==> src/rtl/mc_ctrl.sv <==
// rtl/mc_ctrl.sv - multi-cycle main controller: IF/ID/EXE/MEM/WB sequencing and datapath control decode
module mc_ctrl #(
  parameter int CNT_W = 32
) (
  input  logic             clk,
  input  logic             rst,
  input  logic [5:0]       OPcode,
  input  logic             hold,
  output logic             PCWr,
  output logic             IRWr,
  output logic             REgDst,
  output logic             SIgn,
  output logic             JUmp,
  output logic             BRanch,
  output logic             MEmtoReg,
  output logic [2:0]       ALUOP,
  output logic             MEmWrite,
  output logic             ALUSRc,
  output logic             REgWrite,
  output logic [CNT_W-1:0] retire_cnt,
  output logic             illegal
);

  typedef enum logic [2:0] {
    S_IF  = 3'd0,
    S_ID  = 3'd1,
    S_EXE = 3'd2,
    S_MEM = 3'd3,
    S_WB  = 3'd4
  } state_t;

  localparam logic [5:0] OP_R    = 6'b000000;
  localparam logic [5:0] OP_ADDI = 6'b001000;
  localparam logic [5:0] OP_ORI  = 6'b001101;
  localparam logic [5:0] OP_LW   = 6'b100011;
  localparam logic [5:0] OP_SW   = 6'b101011;
  localparam logic [5:0] OP_BEQ  = 6'b000100;
  localparam logic [5:0] OP_J    = 6'b000010;

  state_t           state_q, state_d;
  logic [5:0]       op_q, op_d;
  logic [CNT_W-1:0] cnt_q, cnt_d;
  logic             illegal_q, illegal_d;

  logic pc_wr, ir_wr, reg_wr, mem_wr, lvl_en, jump_id;
  logic dec_regdst, dec_sign, dec_jump, dec_branch, dec_memtoreg, dec_alusrc;
  logic [2:0] dec_aluop;

  function automatic logic op_known(input logic [5:0] op);
    return (op == OP_R) || (op == OP_ADDI) || (op == OP_ORI) || (op == OP_LW) ||
           (op == OP_SW) || (op == OP_BEQ) || (op == OP_J);
  endfunction

  always_comb begin
    dec_regdst   = 1'b0;
    dec_sign     = 1'b0;
    dec_jump     = 1'b0;
    dec_branch   = 1'b0;
    dec_memtoreg = 1'b0;
    dec_alusrc   = 1'b0;
    dec_aluop    = 3'b000;
    case (op_q)
      OP_R:    begin dec_regdst = 1'b1; dec_aluop = 3'b010; end
      OP_ADDI: begin dec_sign = 1'b1; dec_alusrc = 1'b1; end
      OP_ORI:  begin dec_alusrc = 1'b1; dec_aluop = 3'b011; end
      OP_LW:   begin dec_sign = 1'b1; dec_alusrc = 1'b1; dec_memtoreg = 1'b1; end
      OP_SW:   begin dec_sign = 1'b1; dec_alusrc = 1'b1; end
      OP_BEQ:  begin dec_sign = 1'b1; dec_branch = 1'b1; dec_aluop = 3'b001; end
      OP_J:    dec_jump = 1'b1;
      default: ;
    endcase
  end

  always_comb begin
    state_d   = state_q;
    op_d      = op_q;
    cnt_d     = cnt_q;
    illegal_d = illegal_q;
    pc_wr     = 1'b0;
    ir_wr     = 1'b0;
    reg_wr    = 1'b0;
    mem_wr    = 1'b0;
    lvl_en    = 1'b0;
    jump_id   = 1'b0;
    case (state_q)
      S_IF: begin
        ir_wr   = 1'b1;
        state_d = S_ID;
      end
      S_ID: begin
        op_d = OPcode;
        // j and illegal opcodes commit here, so decode the live opcode rather than op_q
        if (OPcode == OP_J) begin
          pc_wr   = 1'b1;
          jump_id = 1'b1;
          state_d = S_IF;
        end else if (!op_known(OPcode)) begin
          pc_wr     = 1'b1;
          illegal_d = 1'b1;
          state_d   = S_IF;
        end else begin
          state_d = S_EXE;
        end
      end
      S_EXE: begin
        lvl_en = 1'b1;
        if (op_q == OP_BEQ) begin
          pc_wr   = 1'b1;
          state_d = S_IF;
        end else if (op_q == OP_LW || op_q == OP_SW) begin
          state_d = S_MEM;
        end else begin
          state_d = S_WB;
        end
      end
      S_MEM: begin
        lvl_en = 1'b1;
        if (op_q == OP_SW) begin
          mem_wr  = 1'b1;
          pc_wr   = 1'b1;
          state_d = S_IF;
        end else begin
          state_d = S_WB;
        end
      end
      S_WB: begin
        lvl_en  = 1'b1;
        reg_wr  = 1'b1;
        pc_wr   = 1'b1;
        state_d = S_IF;
      end
      default: state_d = S_IF;
    endcase
    if (hold) begin
      state_d   = state_q;
      op_d      = op_q;
      illegal_d = illegal_q;
      pc_wr     = 1'b0;
      ir_wr     = 1'b0;
      reg_wr    = 1'b0;
      mem_wr    = 1'b0;
    end
    if (pc_wr) cnt_d = cnt_q + 1'b1;
  end

  always_ff @(posedge clk) begin
    if (rst) begin
      state_q   <= S_IF;
      op_q      <= 6'b000000;
      cnt_q     <= '0;
      illegal_q <= 1'b0;
    end else begin
      state_q   <= state_d;
      op_q      <= op_d;
      cnt_q     <= cnt_d;
      illegal_q <= illegal_d;
    end
  end

  // Reset masks every output, including write enables from a not-yet-reset state
  always_comb begin
    PCWr       = !rst && pc_wr;
    IRWr       = !rst && ir_wr;
    REgWrite   = !rst && reg_wr;
    MEmWrite   = !rst && mem_wr;
    REgDst     = !rst && lvl_en && dec_regdst;
    SIgn       = !rst && lvl_en && dec_sign;
    JUmp       = !rst && ((lvl_en && dec_jump) || jump_id);
    BRanch     = !rst && lvl_en && dec_branch;
    MEmtoReg   = !rst && lvl_en && dec_memtoreg;
    ALUSRc     = !rst && lvl_en && dec_alusrc;
    ALUOP      = (!rst && lvl_en) ? dec_aluop : 3'b000;
    retire_cnt = rst ? '0 : cnt_q;
    illegal    = !rst && illegal_q;
  end

endmodule

==> config.mk <==
export PLATFORM = ihp-sg13g2
export DESIGN_NAME = mc_ctrl
export DESIGN_NICKNAME = d
export VERILOG_FILES = /design/src/rtl/mc_ctrl.sv
export SDC_FILE = /design/constraint.sdc
export NUM_CORES = 1
export LEC_CHECK = 0
export BUFFER_PORTS_ARGS = -buffer_cell sg13g2_buf_2
export CAP_MARGIN = 15
export CORE_ASPECT_RATIO = 2
export CORE_MARGIN = 18
export CORE_UTILIZATION = 33
export CTS_BUF_LIST = sg13g2_buf_8
export DETAILED_ROUTE_END_ITERATION = 7
export PLACE_DENSITY = 0.64
export SLEW_MARGIN = 20
export SYNTH_ARGS = -nofsm -noshare
export SYNTH_HDL_FRONTEND = slang
export SYNTH_SLANG_ARGS = --single-unit
export TNS_END_PERCENT = 30
==> constraint.sdc <==
create_clock -name clk -period 3.9 [get_ports clk]
set_input_delay 0.78 -clock clk [delete_from_list [all_inputs] [get_ports clk]]
set_output_delay 0.78 -clock clk [all_outputs]
set_load 0.02 [all_outputs]
# Word-level counts from Yosys, hierarchy flattened
# Index checks and enable logic that the tools add are counted.
# classes
reduce_logical	30
muxes	29
eq_ne	16
bitwise_logic	3
n_addsub	1
# op_table
cell	count
$add A32 B1 Y32 const B	1
$mux W32	1
$eq A6 B4 Y1 const B	4
$eq A6 B6 Y1 const B	4
$mux W1	19
$logic_and A1 B1 Y1	13
$eq A6 B2 Y1 const B	2
$eq A6 B3 Y1 const B	2
$logic_not A6 Y1	2
$mux W3	4
$pmux W3 S4	1
$logic_or A1 B1 Y1	8
$reduce_or A4 Y1	2
$eq A3 B2 Y1 const B	2
$pmux W2 S3	1
$mux W2	2
$pmux W1 S4	1
$reduce_and A4 Y1	1
$eq A3 B1 Y1 const B	1
$eq A3 B3 Y1 const B	1
$logic_not A3 Y1	1
$not A1 Y1	3
$reduce_or A3 Y1	1
$reduce_and A2 Y1	1
$logic_not A1 Y1	1
# word_totals
in_bits	9
ff_bits	42

# Depth between registers and ports, before layout
# Gate-level depths: netlist of the first run.
# logic_depth
ltp_word	12
mapped_depth	9
depth_no_buf	6

# Worst setup path before layout of the first run
# Ideal clock, no wire load.
# synth_path
path_kind	in2out
startpoint	input port hold
endpoint	output port PCWr
t_required_ps	3120
path_slack_ps	1470
stages	7
arrival_time_ps	1650
cell_sequence	or2_2 or2_1 buf_4 a221oi_1 a221oi_1 buf_2 nor2_1
# synth_between
elab_chain_len	2
# synth_rtl
item	line	text
start: declaration	8	input logic hold,
$mux W1	134	if (hold) begin
$logic_and A1 B1 Y1	162	PCWr = !rst && pc_wr;
end: declaration	9	output logic PCWr,
# No other way between the ends.

# Worst setup path in the final report of the first run
# Ends and elaborated chain as after synthesis.

==> results of run 1 <==
==> synthesized netlist by cell type (3+ instances only) <==
cell,count
nor3_2,8
or2_1,4
and2_1,5
nor3_1,15
or4_1,4
or2_2,4
inv_1,17
nor2b_1,27
a221oi_1,4
nor2_1,58
and3_1,3
nand2_1,32
nand3_1,7
a22oi_1,3
nand4_1,4
o21ai_1,12
xnor2_1,3
buf_1,14
nor4_1,7
dfrbpq_1,42
buf_4,5
a21oi_1,14
or3_1,5
mux2_1,24
==> critical path, cell delays in order <==
cell and delay, ps:
buf_2 60, or2_2 150, or2_1 190, a221oi_1 240
a221oi_1 170, nor2_1 100, buf_2 120
==> path summary, 6_finish.rpt <==
kind / from / endpoint / slack [ps] / cells after the start
worst max-delay path: hold / PCWr / 1320 / 7
worst min-delay path: illegal_q / illegal_q / 280 / 2
worst max register to register: state_q[0] / cnt_q[25] / 1910 / 8
worst min register to register: illegal_q / illegal_q / 280 / 2
==> registers in the layout, indices dropped and copies added, names as in the netlist <==
register and flops:
cnt_q 32, op_q 6, state_q 3, illegal_q 1
==> power by group <==
group,internal (W),total (W),switching (W)
logic,0.0000146,0.0000455,0.0000309
registers,0.000589,0.000592,0.00000309
clock network,0.000174,0.000291,0.000117
==> cells by family after synthesis <==
group	count (synthesis)	synth area share, %
buffers and inverters	38	6.03
xor gates and xnor gates	4	1.17
muxes	24	8.77
AOI/OAI and AO/OA	34	6.83
and+or+nand+nor	192	35.5
DFF	42	41.4
other	2	0.292
==> layout make-up <==
type | instances | area (sq um) | area share (%)
Clock inverter | 6 | 32.7 | 0.550
Inverter | 17 | 92.5 | 1.56
Clock buffer | 9 | 212 | 3.57
Tie cell | 43 | 312 | 5.25
Sequential cell | 42 | 2060 | 34.6
Timing Repair Buffer | 75 | 640 | 10.8
Multi-Input combinational cell | 254 | 2590 | 43.7
==> metal layers <==
metal	global-route usage [%]	vias up	wire, um
Metal4	0	0	120
Metal2	15.6	1100	6040
Metal5	0	-	0
Metal3	6.86	36	3700
Metal1	-	1338	-
==> metrics by stage <==
stage | util (%) | instances | total power (W) | area, sq um
2_1_floorplan | - | 377 | 0.000629 | 5260
3_3_place_gp | 38.8 | 431 | 0.000641 | 5700
3_5_place_dp | 38.8 | 431 | 0.000642 | 5700
4_1_cts | 40.4 | 446 | 0.000935 | 5940
5_1_grt | 40.4 | 446 | 0.000959 | 5940
6_report | 40.4 | 446 | 0.000929 | 5940
==> results.py, run 1 <==
metrics = {
    "status": {
        "status": "finished, final reports clean",
    },
    "clocking": {
        "cts_tree": "done",
        "postCtsHoldBufs": 0,
        "cts_max_level": 3,
        "cts.sinks": 42,
        "cts_resized": 0,
        "clk_latency_ps": 170,
        "clockBufferDepth": 2,
        "cts_setup_buffers": 0,
        "cts-buffers-inserted": 9,
        "clkSlewWorstSetupHoldPaths_ps": 30,
        "cts.root.buffer_cell": "buf_8",
    },
    "cells_and_area": {
        "area_growth_syn_to_layout_pct": 19.7,
        "diodes": 0,
        "final_common_cell": "nor2_1",
        "finalNetCount": 451,
        "final_cell_mix": "nor2_1, buf_2, dfrbpq_1, tiehi, nand2_1",
        "drive_gt1_share_pct": 17.7,
        "fillers": 976,
    },
    "global_routing": {
        "grt_max_degree": 9,
        "gr-total-overflow": 0,
        "antenna_found_initial": 0,
        "grt_pass1_wl_um": 15500,
        "first_global_vias": 2459,
        "track_usage_pct": 5.34,
    },
    "sta": {
        "drv_fanout": 0,
        "report.final.setup_viol": 0,
        "worst_hold_slack_ps": 284,
        "tns_ps": 0,
        "setup_ws_ps": 1320,
        "rsz0062_at_grt": "no",
        "finalClockSkew_ps": 2.62,
        "layout_min_cycle_time_ps": 2580,
        "worst_pin_slew_ps": 540,
        "maxSlewHeadroom_pct": 78.5,
        "drv_slew": 0,
        "period_share_pct": 66.2,
        "hold_viol": 0,
        "clock.fmax_ghz": 0.387,
    },
    "floorplan": {
        "die-area_sq_um": 25700,
        "core_sq_um": 14700,
        "die_w_um": 123,
        "initial_core_util_pct": 33.8,
        "io_pins": 55,
        "taps": 0,
        "die_h_um": 209,
        "row_count": 45,
    },
    "detailed_routing": {
        "viasPerCell": 5.55,
        "num_vias": 2474,
        "routedWlPerCell_um": 22.1,
        "drc": 0,
        "antenna_left": 0,
        "drt-initial-drc-count": 153,
        "drt_pass1_iterations": 4,
        "wl_um": 9860,
    },
    "critical_path": {
        "startpoint_type": "input pin",
        "arrival_ps": 1800,
        "cp.required_ps": 3120,
        "end_kind": "primary output",
        "path_class": "in -> out",
        "cp_max_fo": 7,
    },
    "synth": {
        "ys_warn_count": 1,
        "synth.top_cell.area_share_pct": 41.4,
        "synth_seq_cells": 42,
        "synth_area_leader_cell": "dfrbpq_1",
        "synth_cell_types": 36,
        "syn_area_sq_um": 4970,
        "synth-main-ff-cell": "dfrbpq_1",
        "syn_avg_cell_area_sq_um": 14.8,
        "synth_seq_area_share_pct": 41.4,
        "synth_area_leaders": "dfrbpq_1, mux2_1, nor2_1",
        "postSynthCellCount": 336,
    },
    "worst_hold_path": {
        "hold_class": "reg -> reg",
    },
    "pwr": {
        "p_per_area_nw_per_um2": 156,
        "vdd_ir_drop_max_v": 0.00319,
        "p_leak_nw": 559,
    },
    "placement": {
        "hpwl_um": 8100,
        "gp_congestion": 0.495,
        "place_ws_ps": 1320,
        "portBuffers": 53,
    },
    "run": {
        "maxCapViolations": 0,
    },
}
Power figures use the tool's default switching activity.
==> run 2: changes to the inputs <==
Clock period 3.9 ns to 2.7 ns, I/O delays scaled along.
==> run 2 against run 1 <==
  * Sequential power rose by 44%
  * Routed wire length fell by 1.1%
  * Critical path depth did not move
  * Register-to-register slack got worse by 1000 ps
  * Setup slack got worse by 730 ps
  * Die area did not move
  * Clock power rose by 46%
  * Core utilization rose by 0.20 points
  * Via count rose by 0.12%
  * Cell count rose by 0.90%
  * Critical path type unchanged
==> results.py, run 2 (synthesized netlist as in run 1, its figures left out) <==
metrics = {
    "detailed_routing": {
        "wl_um": 9760,
        "dr_wl_metal3_um": 3730,
        "antenna_left": 0,
        "drt-initial-drc-count": 103,
        "drt_pass1_iterations": 4,
        "wl_metal4_um": 133,
        "wl_metal2_um": 5890,
        "viasPerCell": 5.50,
        "routedWlPerCell_um": 21.7,
        "drc": 0,
        "num_vias": 2477,
    },
    "critical_path": {
        "arrival_ps": 1570,
        "cp.required_ps": 2160,
        "end_kind": "primary output",
        "startpoint_type": "input pin",
        "worst_r2r_path_depth": 9,
        "cp_max_fo": 7,
        "path_class": "in -> out",
        "r2r_slack_ps": 860,
    },
    "sta": {
        "drv_fanout": 0,
        "clock.fmax_ghz": 0.473,
        "hold_viol": 0,
        "drv_slew": 0,
        "worst_hold_slack_ps": 283,
        "layout_min_cycle_time_ps": 2110,
        "rsz0062_at_grt": "no",
        "period_share_pct": 78.2,
        "maxSlewHeadroom_pct": 81.7,
        "worst_pin_slew_ps": 460,
        "report.final.setup_viol": 0,
        "finalClockSkew_ps": 2.85,
        "tns_ps": 0,
    },
    "clocking": {
        "cts_max_level": 3,
        "cts_setup_buffers": 0,
        "clkSlewWorstSetupHoldPaths_ps": 30,
        "cts.root.buffer_cell": "buf_8",
        "cts_tree": "done",
        "clockBufferDepth": 2,
        "cts_resized": 0,
        "clk_latency_ps": 180,
        "postCtsHoldBufs": 0,
        "cts-buffers-inserted": 9,
        "cts.sinks": 42,
    },
    "cells_and_area": {
        "final_common_cell": "nor2_1",
        "fillers": 968,
        "final_cell_mix": "nor2_1, buf_2, dfrbpq_1, tiehi, nand2_1",
        "area_growth_syn_to_layout_pct": 20.2,
        "finalNetCount": 455,
        "reg.largest.list": "cnt_q: 32 flops, op_q: 6 flops, state_q: 3 flops",
        "diodes": 0,
        "regMostFlops": "cnt_q",
        "largest_reg_flops": 32,
        "drive_gt1_share_pct": 17.6,
        "instances_no_fill": 450,
    },
    "floorplan": {
        "io_pins": 55,
        "core_sq_um": 14700,
        "die_h_um": 209,
        "initial_core_util_pct": 33.8,
        "taps": 0,
        "row_count": 45,
        "die_w_um": 123,
        "die-area_sq_um": 25700,
    },
    "placement": {
        "portBuffers": 53,
        "gp_congestion": 0.507,
        "hpwl_um": 7950,
        "placedCellCount": 435,
    },
    "global_routing": {
        "grt_pass1_wl_um": 15400,
        "gr-total-overflow": 0,
        "antenna_found_initial": 0,
        "first_global_vias": 2440,
        "grt_max_degree": 9,
        "track_usage_pct": 5.31,
    },
    "status": {
        "status": "finished, final reports clean",
    },
    "pwr": {
        "clkPwrFrac_pct": 31.7,
        "p_leak_nw": 559,
        "switching_share_pct": 16.5,
        "seq_power_share_pct": 63.5,
        "p_per_area_nw_per_um2": 225,
        "vdd_ir_drop_max_v": 0.00436,
        "switchingPower_w": 0.000223,
        "p_int_w": 0.00112,
        "p_comb_share_pct": 4.9,
    },
    "worst_hold_path": {
        "hold_path_depth": 2,
        "hold_class": "reg -> reg",
    },
    "run": {
        "maxCapViolations": 0,
    },
}
==> run 2: worst paths after layout <==
check                                 end        from
worst min register to register  illegal_q   illegal_q
worst max register to register  cnt_q[29]  state_q[0]
worst max-delay path                 PCWr        hold
worst min-delay path            illegal_q   illegal_q
==> run 2: critical path, stage by stage <==
cell	delay, ps
buf_2	60
or2_2	150
or2_1	180
a221oi_1	250
a221oi_1	170
nor2_1	90
buf_2	120
==> run 2: metal layers <==
metal / part of all wire (%) / up-vias / global-route usage, %
Metal1: - / 1354 / -
Metal2: 60 / 1079 / 15.5
Metal3: 38 / 42 / 6.90
Metal4: 1.4 / 2 / 0
Metal5: 0.082 / - / 0
==> run 2: through the flow <==
| stage | utilization [%] | power (W) | setup slack, ps | cell area (sq um) |
|---|---|---|---|---|
| 3_5_place_dp | 39.0 | 0.000927 | 552 | 5730 |
| 3_3_place_gp | 39.0 | 0.000925 | 587 | 5730 |
| 2_1_floorplan | - | 0.000909 | 750 | 5260 |
| 4_1_cts | 40.6 | 0.00135 | 585 | 5970 |
| 6_report | 40.6 | 0.00135 | 588 | 5970 |
| 5_1_grt | 40.6 | 0.00139 | 483 | 5970 |
==> run 2: power groups by stage <==
| stage | logic, W | clock network [W] | registers, W |
|---|---|---|---|
| after global routing | 0.0000744 | 0.000462 | 0.000854 |
| after detailed placement | 0.0000646 | 0 | 0.000862 |
| after global placement | 0.0000634 | 0 | 0.000862 |
| after CTS | 0.0000648 | 0.000435 | 0.000854 |
| final | 0.0000655 | 0.000426 | 0.000854 |
| after floorplan | 0.0000485 | 0 | 0.000860 |
==> run 2: layout make-up <==
cell class | instances | area [sq um] | area share [%]
multi-input combinational | 254 | 2590 | 43.5
sequential | 42 | 2060 | 34.5
timing repair buffer | 79 | 670 | 11.2
tie | 43 | 312 | 5.23
clock buffer | 9 | 212 | 3.56
inverter | 17 | 92.5 | 1.55
clock inverter | 6 | 32.7 | 0.547
==> run 3: changes to the inputs <==
Settings changed: PLACE_DENSITY 0.64 to 0.66.
Clock period 2.7 ns to 1.7 ns, I/O delays scaled along.
==> run 3 against run 2 <==
  * Non-clock buffer count rose by 18
  * Flip-flop and latch count did not move
  * Critical endpoint unchanged
  * Highest routed layer is now Metal4
  * Worst hold slack got worse by 2.8 ps
  * Count of clock-buffer cells in the layout did not move
==> results.py, run 3 (synthesized netlist as in run 1, its figures left out) <==
metrics = {
    "worst_hold_path": {
        "hold_class": "reg -> reg",
    },
    "cells_and_area": {
        "largest_reg_flops": 32,
        "final_cell_mix": "nor2_1, buf_2, tiehi, buf_1, dfrbpq_1",
        "fillers": 950,
        "drive_gt1_share_pct": 20.3,
        "finalNetCount": 473,
        "area_growth_syn_to_layout_pct": 24.4,
        "diodes": 0,
        "seq_area_sq_um": 2070,
        "multiInputGateArea_sq_um": 2600,
        "regMostFlops": "cnt_q",
        "instances_no_fill": 468,
        "final_common_cell": "nor2_1",
        "reg.largest.list": "cnt_q: 32 flops, op_q: 6 flops, state_q: 3 flops",
    },
    "pwr": {
        "totalPowerFinal_w": 0.00215,
        "p_leak_nw": 554,
        "vdd_ir_drop_max_v": 0.00336,
        "p_per_area_nw_per_um2": 348,
    },
    "global_routing": {
        "gr-total-overflow": 0,
        "antenna_found_initial": 0,
        "use_metal4_pct": 0.0719,
        "grt_pass1_wl_um": 16200,
        "metal3_usage_pct": 7.00,
        "track_usage_pct": 5.59,
        "grt_max_degree": 9,
        "busiest_layer": "Metal2",
        "metal2_usage_pct": 16.6,
        "first_global_vias": 2501,
    },
    "clocking": {
        "clockBufferDepth": 2,
        "clkSlewWorstSetupHoldPaths_ps": 30,
        "cts_max_level": 3,
        "clk_latency_ps": 180,
        "postCtsHoldBufs": 0,
        "cts.sinks": 42,
        "cts.root.buffer_cell": "buf_8",
        "cts-buffers-inserted": 9,
        "cts_tree": "done",
    },
    "sta": {
        "worst_pin_slew_ps": 245,
        "setup_ws_ps": 116,
        "layout_min_cycle_time_ps": 1580,
        "report.final.setup_viol": 0,
        "hold_viol": 0,
        "clock.fmax_ghz": 0.631,
        "drv_slew": 0,
        "rsz0062_at_grt": "no",
        "drv_fanout": 0,
        "period_share_pct": 93.2,
        "finalClockSkew_ps": 3.97,
        "maxSlewHeadroom_pct": 90.2,
    },
    "detailed_routing": {
        "routedWlPerCell_um": 22.1,
        "drt-initial-drc-count": 138,
        "num_vias": 2582,
        "antenna_left": 0,
        "wl_um": 10300,
        "drt_pass1_iterations": 4,
        "viasPerCell": 5.52,
        "drc": 0,
    },
    "floorplan": {
        "io_pins": 55,
        "row_count": 45,
        "die_w_um": 123,
        "core_sq_um": 14700,
        "initial_core_util_pct": 33.8,
        "die-area_sq_um": 25700,
        "die_h_um": 209,
        "taps": 0,
    },
    "placement": {
        "portBuffers": 53,
        "gp_congestion": 0.496,
        "placedCellCount": 446,
        "hpwl_um": 8320,
        "place_ws_ps": -41.2,
    },
    "critical_path": {
        "cp_max_fo": 5,
        "cp_top_family": "compound AO/OA/AOI/OAI gates",
        "max_stage_delay_ps": 150,
        "arrival_ps": 1240,
        "end_kind": "primary output",
        "cp.required_ps": 1360,
        "path_class": "in -> out",
        "cp_slowest_cell": "a221oi_1",
        "worstPathCellList": "buf_2 > or2_2 > o21ai_1 > a221oi_1 > a221oi_1 > buf_4 > nor2_1 > buf_2",
        "startpoint_type": "input pin",
        "worst-path-buf-inv": 3,
    },
    "run": {
        "maxCapViolations": 0,
    },
    "status": {
        "status": "finished, final reports clean",
    },
}
==> run 3: cell count changes in the layout (fill, tap and decap cells not counted) <==
cell      before  now
buf_1         26   36
dfrbpq_1      42   35
dfrbpq_2       0    7
buf_2         53   56
buf_4          0    3
buf_8          9   11
nor2_1        58   57
nor2_2         0    1
==> run 3: worst paths after layout <==
path,startpoint,end,slack (ps),depth (start not counted)
min reg2reg,illegal_q,illegal_q,280,2
max reg2reg,op_q[1],cnt_q[18],130,9
max,OPcode[5],PCWr,120,8
min,illegal_q,illegal_q,280,2
==> run 3: stage by stage <==
step | area, sq um | setup TNS [ps] | hold WS (ps) | util, %
after floorplan | 5260 | 0 | 260 | -
after detailed placement | 5860 | -284 | 274 | 39.9
after CTS | 6130 | 0 | 282 | 41.7
after global routing | 6180 | 0 | 298 | 42.0
final | 6180 | 0 | 280 | 42.0
after global placement | 5860 | -95.8 | 273 | 39.9
==> run 3: layer usage <==
layer | wire [um] | up-vias | share of wire, %
Metal1 | - | 1384 | -
Metal2 | 6230 | 1135 | 60
Metal3 | 3750 | 63 | 36
Metal4 | 352 | 0 | 3.4
Metal5 | 0 | - | 0
==> run 3: worst min-delay path, stage by stage (launching register included) <==
cell      delay, ps
dfrbpq_1        170
a21oi_1          40
nor2_1           30
==> run 3: cell type report <==
type                            instances  share of cell area (%)
Clock inverter                          6                   0.529
Clock buffer                            9                    3.44
Timing Repair Buffer                   97                    13.9
Multi-Input combinational cell        254                    42.1
Tie cell                               43                    5.05
Sequential cell                        42                    33.5
Inverter                               17                    1.50
==> run 3: timing repair <==
item,CTS,global route
setup buffers,3,4
endpoints found under the setup margin,1,5
pin swaps,1,3
resized for setup,2,7
==> run 3: power by group <==
part / total [W] / internal, W / switching (W)
Clock: 0.000674 / 0.000399 / 0.000274
Sequential: 0.00136 / 0.00135 / 0.00000957
Combinational: 0.000113 / 0.0000407 / 0.0000727
Total: 0.00215 / 0.00179 / 0.000356
